## config.mk

```make
export PLATFORM = ihp-sg13g2
export DESIGN_NAME = serial_addsub_engine
export DESIGN_NICKNAME = d
export VERILOG_FILES = /design/src/rtl/serial_addsub_engine.sv
export SDC_FILE = /design/constraint.sdc
export NUM_CORES = 1
export LEC_CHECK = 0
export BUFFER_PORTS_ARGS = -buffer_cell sg13g2_buf_2
export CAP_MARGIN = 5
export CORE_MARGIN = 24
export CORE_UTILIZATION = 50
export DETAILED_ROUTE_END_ITERATION = 8
export PLACE_DENSITY_LB_ADDON = 0.08
export SYNTH_ARGS = -nofsm -noshare
export SYNTH_HDL_FRONTEND = slang
export SYNTH_SLANG_ARGS = --single-unit
```

## constraint.sdc

```tcl
create_clock -name clk -period 0.8 [get_ports clk]
set_input_delay 0.16 -clock clk [delete_from_list [all_inputs] [get_ports clk]]
set_output_delay 0.16 -clock clk [all_outputs]
set_load 0.02 [all_outputs]
```

## src/rtl/serial_addsub_engine.sv

```systemverilog
// rtl/serial_addsub_engine.sv - digit-serial two's-complement adder/subtractor with start/done handshake
// Optional overflow flag built only when SERIAL_ADDSUB_OVF_EN is defined; otherwise ovf is tied to 0.
module serial_addsub_engine #(
   parameter int N = 8,
   parameter int D = 1
) (
   input  logic         clk,
   input  logic         rst,
   input  logic         start,
   input  logic         sub,
   input  logic [N-1:0] a,
   input  logic [N-1:0] b,
   output logic         busy,
   output logic         done,
   output logic [N-1:0] sum,
   output logic         cout,
   output logic         ovf
);

   localparam int DIGITS = N / D;
   localparam int CW     = (DIGITS > 1) ? $clog2(DIGITS) : 1;
   localparam logic [CW-1:0] LAST_DIGIT = CW'(DIGITS - 1);

   generate
      if (N < 2 || D < 1 || D > N || (N % D) != 0) begin : g_param_check
         $error("serial_addsub_engine: N must be >= 2 and D must divide N");
      end
   endgenerate

   typedef enum logic {
      IDLE = 1'b0,
      RUN  = 1'b1
   } state_t;

   state_t        state_q;
   state_t        state_d;
   logic [N-1:0]  a_sr;
   logic [N-1:0]  b_sr;
   logic [N-1:0]  acc_sr;
   logic          carry_q;
   logic [CW-1:0] cnt_q;
   logic [N-1:0]  sum_q;
   logic          cout_q;
   logic          done_q;

   logic [D-1:0]  a_dig;
   logic [D-1:0]  b_dig;
   logic [D:0]    dig_sum;
   logic [N-1:0]  acc_next;
   logic          accept;
   logic          step;
   logic          last;

   // D-bit ripple slice; the new digit enters the accumulator from the MSB side
   always_comb begin
      a_dig    = a_sr[D-1:0];
      b_dig    = b_sr[D-1:0];
      dig_sum  = {1'b0, a_dig} + {1'b0, b_dig} + {{D{1'b0}}, carry_q};
      acc_next = (acc_sr >> D) | (N'(dig_sum[D-1:0]) << (N - D));
   end

   always_comb begin
      state_d = state_q;
      accept  = 1'b0;
      step    = 1'b0;
      last    = 1'b0;
      case (state_q)
         IDLE: begin
            if (start) begin
               accept  = 1'b1;
               state_d = RUN;
            end
         end
         RUN: begin
            step = 1'b1;
            last = (cnt_q == LAST_DIGIT);
            if (last) begin
               state_d = IDLE;
            end
         end
         default: state_d = IDLE;
      endcase
   end

   always_ff @(posedge clk) begin
      if (!rst) begin
         state_q <= IDLE;
         a_sr    <= '0;
         b_sr    <= '0;
         acc_sr  <= '0;
         carry_q <= 1'b0;
         cnt_q   <= '0;
         sum_q   <= '0;
         cout_q  <= 1'b0;
         done_q  <= 1'b0;
      end else begin
         state_q <= state_d;
         done_q  <= step && last;
         if (accept) begin
            // subtract as a + ~b + 1: the +1 rides in on the initial carry
            a_sr    <= a;
            b_sr    <= sub ? ~b : b;
            carry_q <= sub;
            cnt_q   <= '0;
            acc_sr  <= '0;
         end else if (step) begin
            a_sr    <= a_sr >> D;
            b_sr    <= b_sr >> D;
            acc_sr  <= acc_next;
            carry_q <= dig_sum[D];
            cnt_q   <= cnt_q + CW'(1);
            if (last) begin
               sum_q  <= acc_next;
               cout_q <= dig_sum[D];
            end
         end
      end
   end

`ifdef SERIAL_ADDSUB_OVF_EN
   logic ovf_q;
   logic c_into_msb;

   // carry into the top bit recovered from the sum bit and its two addend bits
   always_comb begin
      c_into_msb = dig_sum[D-1] ^ a_dig[D-1] ^ b_dig[D-1];
   end

   always_ff @(posedge clk) begin
      if (!rst) begin
         ovf_q <= 1'b0;
      end else if (step && last) begin
         ovf_q <= c_into_msb ^ dig_sum[D];
      end
   end

   assign ovf = ovf_q;
`else
   assign ovf = 1'b0;
`endif

   assign busy = (state_q == RUN);
   assign done = done_q;
   assign sum  = sum_q;
   assign cout = cout_q;

endmodule
```

=== Word-level counts from Yosys, hierarchy flattened ===
Cells that the tools add are included.

* Output and inout bits: 12
* Bits of input ports: 20
* Register bits: 39

* Eq/ne operators: 1
* Bitwise operators: 5
* Mux-type cells: 13
* Add/subtract/negate cells: 3
* Reduce and logical (&&, ||, !) cells: 4

{| class="wikitable"
|+ Operator list
! cell !! count
|-
| $mux W8 || 5
|-
| $not A8 Y8 || 1
|-
| $or A7 B8 Y8 || 1
|-
| $mux W1 || 7
|-
| $add A3 B1 Y3 const B || 1
|-
| $eq A3 B3 Y1 const B || 1
|-
| $not A1 Y1 || 3
|-
| $reduce_and A3 Y1 || 1
|-
| $add A1 B1 Y2 || 1
|-
| $add A2 B1 Y2 || 1
|-
| $pmux W1 S2 || 1
|-
| $reduce_bool A2 Y1 || 1
|-
| $reduce_or A2 Y1 || 1
|-
| $logic_and A1 B1 Y1 || 1
|}

=== Longest topological paths before layout ===
Gate-level depths: netlist (run 1).

* Depth in word-level cells: 4
* Mapped depth: 5
* Mapped depth without buffers: 3

=== Worst setup path before layout (run 1) ===
No wires, ideal clock.

* Path type: register -> register
* From: register state_q, in the netlist busy
* To: register sum_q[7], in the netlist sum[7]
* Period minus slack after synthesis: 0.862 ns
* Cell stages (with the launch flop): 6
* Setup slack: -0.062 ns
* Arrival: 0.735 ns
* Setup time: 0.127 ns
* Path buffers: 2
* Data required time: 0.673 ns
* Cells stage by stage: dfrbpq_1 -> buf_8 -> nand4_1 -> or2_1 -> buf_4 -> o21ai_1

* Cells in the longest elaborated chain, start to end: 3

{| class="wikitable"
|+ Ends and longest elaborated chain
! item !! RTL line !! source
|-
| start: declaration || 35 || <nowiki>state_t state_q;</nowiki>
|-
| start signal: assignment || 97 || <nowiki>state_q <= state_d;</nowiki>
|-
| $mux W1 || 67 || <nowiki>case (state_q)</nowiki>
|-
| $not A1 Y1 (no line) || - ||
|-
| $reduce_and A3 Y1 (no line) * || - ||
|-
| end signal: assignment || 113 || <nowiki>sum_q <= acc_next;</nowiki>
|-
| end: declaration || 42 || <nowiki>logic [N-1:0] sum_q;</nowiki>
|}

Mark *: on every way between the ends. The rest lies on a longest branch, timed or not.
A chain may end at the register's enable or synchronous reset.

=== Worst setup path in the final report (run 1) ===
* From: register state_q, in the netlist busy
* To: register sum_q[6], in the netlist sum[6]

Same word-level chain as after synthesis.

==> results.yml, run 1 <==
global_route:
  grt_max_degree: 9
  grt_antenna_before_repair: 0
  grt_pass1_vias: 1521
  grt.total_usage_pct: 4.635
  grt_pass1_wl_mm: 9.079
  gr-total-overflow: 0
timing:
  max_slew_margin_pct: 93.14
  setup_viol: 0
  final_max_slew_viol_count: 0
  worstMarginPinSlew_ps: 172.1
  finClkSkew_ps: 8.150
  timing.final.crit_period_ps: 795.0
  drv_fanout: 0
  timing.fmax_mhz: 1258
  timing.final.crit_share_pct: 99.37
  hold_violations: 0
  rsz0062_at_grt: "true"
finish:
  final_core_util_pct: 66.44
  multi_input_area_mm2: 0.001299
  regArea_mm2: 0.001863
  drive_above_1_share_pct: 20.14
  finish.net_count: 308
  antennaDiodeCount: 0
  area_growth_pct: 28.07
  fill_cells: 353
min_path:
  holdPathStages: 3
  hold_path_class: "primary input to register"
worst_setup_path:
  arrival_ps: 880
  startpoint_type: "register"
  crit_fanout: 6
  crit_type: "register to register"
  regToRegSetupSlack_ps: 5
  cp-end-kind: "register"
  required_ps: 880
  rr_worst_depth: 4
synthesis:
  yosys.area_share.simple_pct: 15.35
  ys_types: 21
  netlist_area_mm2: 0.003380
  synth_xor_area_share_pct: 5.582
  synth_mux_area_share_pct: 7.515
  seq_area_frac_synth_pct: 55.07
  synth_top_area_share_pct: 55.07
  synth_warnings: 1
  ys_top_cells_by_area: "dfrbpq_1 55%, mux2_1 7.5%, o21ai_1 6.7%"
  ys_seq_elements: 38
  synth_most_common_cell: "dfrbpq_1"
  avgSynthCellArea_um2: 17.70
  yosysTopAreaCell: "dfrbpq_1"
  synthCells: 191
  synthFlopType: "dfrbpq_1"
  synth_comb_area_leader: "simple AND/OR/NAND/NOR gates"
  synth-compound-area-share_pct: 9.769
  ys_top_cells_by_count: "38 x dfrbpq_1, 25 x o21ai_1, 20 x nand2_1, 17 x nand3_1, 14 x mux2_1"
pwr:
  p_per_area_mw_per_mm2: 911.1
  ir_drop_uv: 7585
  total_power_w: 0.003945
  p_leak_nw: 153.9
route:
  first_pass_iters: 4
  antenna_left: 0
  drt-initial-drc-count: 45
  drcViolationCount: 0
  via_count: 1433
  wirelength_mm: 5.592
  post_drt_wl_per_cell_um: 19.09
  viasPerCell: 4.891
floorplan:
  die_w_um: 130.2
  die_h_um: 130.2
  dieArea_mm2: 0.01696
  io-pin-count: 32
  rows: 21
  fp.coreArea_mm2: 0.006516
  n_tap_cell: 0
  start_util_pct: 51.88
clocking:
  numCtsBuffers: 9
  cts-htree-levels: 3
  cts.sinks: 38
  clk_latency_ps: 220
  clock_path_buffers: 2
  tritoncts: "done"
  cts_root_buf: "buf_4"
  cts.clk_slew.worst_paths_ps: 40
placement:
  io_buffers: 30
  gp_congestion: 0.4835
  place_hpwl_mm: 4.203
status:
  status: "finished, final reports clean"
run:
  maxCapViolCount: 0
==> cells in the final DEF, fill, tap and decap left out, types with 2 or more instances in the layout <==
cell | synthesis | routed
xnor2_1 | 2 | 2
nand3_1 | 17 | 17
nand4_1 | 2 | 2
inv_1 | 11 | 12
tiehi | 1 | 38
nand2_1 | 20 | 20
xor2_1 | 11 | 11
buf_4 | 1 | 12
nor2_1 | 12 | 12
buf_8 | 2 | 6
buf_2 | 6 | 37
or2_1 | 9 | 9
o21ai_1 | 25 | 25
buf_1 | 5 | 22
a21oi_1 | 10 | 10
mux2_1 | 14 | 14
dfrbpq_1 | 38 | 37
==> path summary, 6_finish.rpt <==
kind	from	end
max reg2reg	busy	sum[6]
min	a[7]	a_sr[7]
max	busy	sum[6]
min reg2reg	b_sr[6]	b_sr[5]
==> sequential cells by signal (all words and copies together), names as in the netlist <==
| name | count |
|---|---|
| a_sr | 8 |
| done | 1 |
| busy | 1 |
| b_sr | 8 |
| acc_sr | 7 |
| sum | 8 |
| carry_q | 1 |
| cout | 1 |
| cnt_q | 3 |
==> final cells by class <==
type                    instances  share of cell area [%]
clock inverters                 2                  0.2515
multi-input cells             126                   30.01
repair buffers                 63                   14.88
flip-flops and latches         38                   43.04
tie cells                      39                   6.538
inverters                      11                   1.425
clock buffers                  14                   3.856
==> metal layers <==
metal,global-route usage [%],wire (um),vias to the layer above
Metal1,-,-,823
Metal2,11.46,2995,597
Metal3,7.519,2497,13
Metal4,0,98,0
Metal5,0,0,-
==> cells by family after synthesis <==
| group | Yosys count |
|---|---|
| buffers and inverters | 25 |
| XOR/XNOR | 13 |
| other | 2 |
| AO/OA/AOI/OAI | 36 |
| flip-flops | 38 |
| multiplexers | 14 |
| AND/OR/NAND/NOR | 63 |
==> worst max-delay path, cell delays in order, from the launching register on <==
cell and delay [ps]:
dfrbpq_2 210, nand4_1 110, or2_1 150, buf_2 110
o21ai_1 90
==> metrics by stage <==
step	setup WS [ps]	instances	area [um2]	setup TNS, ps	hold slack [ps]
final	5.026	293	4329	0	123.1
after CTS	-0.5126	289	4264	-0.5126	117.6
after detailed placement	-2.202	272	4059	-2.202	281.6
after global placement	-18.07	272	4059	-18.51	277.1
after floorplan	-6.429	228	3651	-56.82	267.6
after global routing	-42.00	293	4329	-307.3	115.4
==> report_power, final <==
group / internal, W / switching [W]
registers: 0.00265 / 0.0000263
clock network: 0.000490 / 0.000438
logic: 0.000172 / 0.000167
total: 0.00331 / 0.000631
==> what timing repair did <==
| action | 4_1_cts | 5_1_grt |
|---|---|---|
| endpoints found under the setup margin | 3 | 27 |
| gates resized for setup | 2 | 8 |
| setup buffers | 1 | 4 |
| hold buffers | 0 | 0 |
| pin swaps | 1 | 1 |
No activity file was read; power rests on OpenSTA's default activity.
==> run 2: changes to the inputs <==
--- a/constraint.sdc
+++ b/constraint.sdc
@@ -3,2 +3,2 @@
 set_output_delay 0.16 -clock clk [all_outputs]
-set_load 0.02 [all_outputs]
+set_load 0.01 [all_outputs]
==> results.yml, run 2 (synthesis gave the netlist of run 1 again) <==
status:
  status: "finished with violations"
  violations: "negative setup slack"
finish:
  antennaDiodeCount: 0
  drive_above_1_share_pct: 19.59
  layout_common_cells: "38 x tiehi, 36 x dfrbpq_1, 36 x buf_2"
  stdcell_area_mm2: 0.004356
  area_growth_pct: 28.88
  final_common_cell: "tiehi"
  finish.net_count: 311
clocking:
  cts.sinks: 38
  tritoncts: "done"
  numCtsBuffers: 9
  cts.clk_slew.worst_paths_ps: 40
  cts_root_buf: "buf_4"
  cts-htree-levels: 3
  clock_path_buffers: 2
  clk_latency_ps: 230
global_route:
  grt_antenna_before_repair: 0
  grt.total_usage_pct: 4.775
  grt_pass1_vias: 1576
  grt_max_degree: 9
  gr-total-overflow: 0
  grt_pass1_wl_mm: 9.064
floorplan:
  n_tap_cell: 0
  die_w_um: 130.2
  rows: 21
  start_util_pct: 51.88
  fp.coreArea_mm2: 0.006516
  io-pin-count: 32
  dieArea_mm2: 0.01696
  die_h_um: 130.2
route:
  metal3_length_mm: 2.666
  viasPerCell: 4.895
  via_count: 1449
  drt-metal2-wl_mm: 3.150
  first_pass_iters: 4
  antenna_left: 0
  drt-initial-drc-count: 60
  post_drt_wl_per_cell_um: 19.69
  wirelength_mm: 5.827
  drcViolationCount: 0
  wl_metal4_um: 11
timing:
  timing.final.crit_period_ps: 819.8
  max_slew_margin_pct: 93.72
  setup_viol: 3
  worstMarginPinSlew_ps: 157.4
  final_max_slew_viol_count: 0
  hold_violations: 0
  timing.fmax_mhz: 1220
  drv_fanout: 0
  timing.final.crit_share_pct: 102.5
  finClkSkew_ps: 9.677
  fin_tns_setup_ps: -26.45
  rsz0062_at_grt: "true"
  setup_ws_ps: -19.76
worst_setup_path:
  startpoint_type: "register"
  cp-end-kind: "register"
  path_cells: "nand4_1 -> or2_1 -> buf_4 -> o21ai_1"
  r2r-end: "sum[7]"
  rr_worst_depth: 4
  regToRegStartpoint: "busy"
  critPathSlowestCell: "dfrbpq_2"
  regToRegSetupSlack_ps: -20
  required_ps: 890
  crit_path_max_incr_delay_ps: 200
  path_delay_family: "simple AND/OR/NAND/NOR gates"
  crit_type: "register to register"
  crit_fanout: 8
  arrival_ps: 910
  cp_num_buf_inv: 1
pwr:
  combPwrFrac_pct: 8.7
  p_leak_nw: 155.8
  p_clk_share_pct: 23.4
  p_sw_share_pct: 16.00
  pwr-share-seq_pct: 67.8
  total_power_w: 0.003951
  ir_drop_uv: 5818
  power_switching_w: 0.0006319
  internal_power_w: 0.003318
  p_per_area_mw_per_mm2: 906.8
min_path:
  holdPathStages: 3
  hold_path_class: "primary input to register"
  min-delay-start: "a[7]"
  min_delay_worst_endpoint: "a_sr[7]"
run:
  maxCapViolCount: 0
placement:
  gp_congestion: 0.4884
  place_hpwl_mm: 4.411
  io_buffers: 30
  pre_cts_ws_ps: -26.23
  postPlaceCellArea_mm2: 0.004030
-- run 2: cell types whose count changed in the layout (fill, tap and decap cells not counted), sizes merged --
cell  delta
buf      +3
-- run 2: worst max path at each step --
stage	endpoint	cells past startpoint	start	slack, ps
after CTS	busy	3	busy	-20
final	sum[7]	4	busy	-20
after detailed placement	sum[7]	4	busy	-30
after global placement	acc_sr[3]	4	busy	-2
after global routing	sum[7]	4	busy	-60
after floorplan	sum[7]	5	busy	10
-- run 2: final cells by class --
| class | instances | area, um2 |
|---|---|---|
| clock buffer | 14 | 166.9 |
| clock inverter | 2 | 10.89 |
| fill | 337 | 2159 |
| inverter | 11 | 61.69 |
| multi-input combinational | 126 | 1292 |
| sequential | 38 | 1865 |
| tie | 39 | 283.0 |
| timing repair buffer | 66 | 676.8 |
-- run 2: power by group through the flow --
stage                     combinational, W  clock [W]  sequential, W
after floorplan                   0.000216          0        0.00270
after global placement            0.000301          0        0.00271
after detailed placement          0.000304          0        0.00271
after CTS                         0.000331   0.000949        0.00268
after global routing              0.000381    0.00104        0.00268
final                             0.000345   0.000926        0.00268
-- run 2: tightest hold or removal path: stages --
cell and delay (ps):
buf_2 60, nand2_1 30, a21oi_1 50
-- run 2: timing repair --
action,in CTS,in global routing
hold buffers,0,0
pin swaps,2,3
setup buffers,2,6
endpoints found under the setup margin,15,30
gates resized for setup,8,7
-- run 2: layer usage --
metal	share of wire, %	global-route usage, %
Metal5	0	0
Metal2	54	11.38
Metal3	46	8.072
Metal4	0.19	0
-- run 2: stage by stage --
stage / hold WS (ps) / util [%] / std cells
after floorplan: 267.6 / - / 228
final: 104.3 / 66.86 / 296
after global routing: 92.83 / 66.86 / 296
after global placement: 276.0 / 61.85 / 272
after CTS: 94.28 / 65.83 / 290
after detailed placement: 278.7 / 61.85 / 272
==> run 3: changes to the inputs <==
- CELL_PAD_IN_SITES_DETAIL_PLACEMENT: not set -> 1
- CELL_PAD_IN_SITES_GLOBAL_PLACEMENT: not set -> 1
- CORE_UTILIZATION: 50 -> 45
- clock period: 0.8 -> 0.9 ns (I/O delays scaled with it)
==> results.yml, run 3 (synthesis gave the netlist of run 1 again) <==
route:
  post_drt_wl_per_cell_um: 21.78
  drt-initial-drc-count: 73
  first_pass_iters: 4
  drcViolationCount: 0
  viasPerCell: 4.986
  antenna_left: 0
  via_count: 1416
  wirelength_mm: 6.186
finish:
  drive_above_1_share_pct: 18.66
  area_growth_pct: 24.53
  antennaDiodeCount: 0
  final_core_util_pct: 58.59
  fin_cells: 284
  layout_common_cells: "38 x dfrbpq_1, 38 x tiehi, 36 x buf_2"
  finish.net_count: 304
worst_setup_path:
  critPathSlowestCell: "dfrbpq_1"
  path_cells: "nand4_1 -> or2_1 -> buf_1 -> o21ai_1"
  crit_path_max_incr_delay_ps: 220
  startpoint_type: "register"
  path_delay_family: "simple AND/OR/NAND/NOR gates"
  regToRegSetupSlack_ps: 50
  arrival_ps: 940
  required_ps: 990
  cp_num_buf_inv: 1
  cp-end-kind: "register"
  worstSetupStartpoint: "cnt_q[1]"
  crit_fanout: 4
  regToRegStartpoint: "cnt_q[1]"
  crit_type: "register to register"
clocking:
  clk_latency_ps: 220
  numCtsBuffers: 9
  tritoncts: "done"
  cts-htree-levels: 3
  cts_hold_buf: 0
  cts.clk_slew.worst_paths_ps: 40
  clock_path_buffers: 2
  cts_root_buf: "buf_4"
  cts.sinks: 38
floorplan:
  rows: 22
  dieArea_mm2: 0.01814
  n_tap_cell: 0
  fp.coreArea_mm2: 0.007185
  die_w_um: 134.7
  die_h_um: 134.7
  start_util_pct: 47.05
  io-pin-count: 32
min_path:
  hold_path_class: "primary input to register"
  min-delay-start: "a[7]"
timing:
  timing.final.crit_period_ps: 847.0
  timing.fmax_mhz: 1181
  timing.final.crit_share_pct: 94.11
  worstMarginPinSlew_ps: 166.6
  hold_violations: 0
  final_max_slew_viol_count: 0
  max_slew_margin_pct: 93.36
  finClkSkew_ps: 3.419
  setup_viol: 0
  rsz0062_at_grt: "true"
  drv_fanout: 0
run:
  maxCapViolCount: 0
placement:
  gp_congestion: 0.5084
  placed_cells_incl_taps: 270
  place_hpwl_mm: 4.780
  io_buffers: 30
pwr:
  p_per_area_mw_per_mm2: 813.8
  ir_drop_uv: 8066
  p_leak_nw: 175.3
status:
  status: "finished, final reports clean"
global_route:
  grt_antenna_before_repair: 0
  gr-total-overflow: 0
  grt.total_usage_pct: 4.956
  grt_pass1_vias: 1591
  grt_pass1_wl_mm: 9.828
  grt_max_degree: 9
## run 3: final timing paths
check                               end  cells past startpoint
worst max-delay path             sum[6]                      4
worst min register to register   sum[4]                      2
worst min-delay path            a_sr[7]                      3
worst max register to register   sum[6]                      4
## run 3: cell type report
| class | instances | area [um2] |
|---|---|---|
| Clock inverter | 2 | 10.89 |
| Tie cell | 39 | 283.0 |
| Multi-Input combinational cell | 126 | 1292 |
| Timing Repair Buffer | 59 | 571.5 |
| Clock buffer | 9 | 130.6 |
| Inverter | 11 | 59.88 |
| Sequential cell | 38 | 1862 |
| Fill cell | 518 | 2976 |
## run 3: layer usage
| layer | routed length (um) | part of all wire (%) | global-route usage, % |
|---|---|---|---|
| Metal2 | 3538 | 57 | 12.96 |
| Metal3 | 2609 | 42 | 7.488 |
| Metal4 | 38 | 0.61 | 0 |
| Metal5 | 0 | 0 | 0 |
## run 3: stage by stage
step	power (W)	area [um2]	TNS, ps	hold slack [ps]	worst slack, ps
after global placement	0.002682	4033	0	279.7	72.09
after detailed placement	0.002688	4033	0	285.2	23.32
after floorplan	0.002593	3649	0	268.8	81.41
final	0.003426	4209	0	131.5	52.99
after global routing	0.003553	4209	-38.32	126.6	-15.55
after CTS	0.003453	4177	0	126.5	9.325
## run 3: timing repair
item / CTS / global route
gates resized for setup: 1 / 4
pin swaps: 0 / 1
gates cloned: 0 / 0
setup buffers: 0 / 3
setup endpoints to repair: 1 / 10
## run 3: report_power, final
group / total, W / internal (W) / switching (W)
combinational: 0.000285 / 0.000139 / 0.000146
clock: 0.000760 / 0.000373 / 0.000387
sequential: 0.00238 / 0.00236 / 0.0000236
total: 0.00343 / 0.00287 / 0.000557
## run 3: worst register-to-register path, stage by stage, from the launching register on
cell and delay, ps:
dfrbpq_1 220, nand4_1 140, or2_1 160, buf_1 110
o21ai_1 90
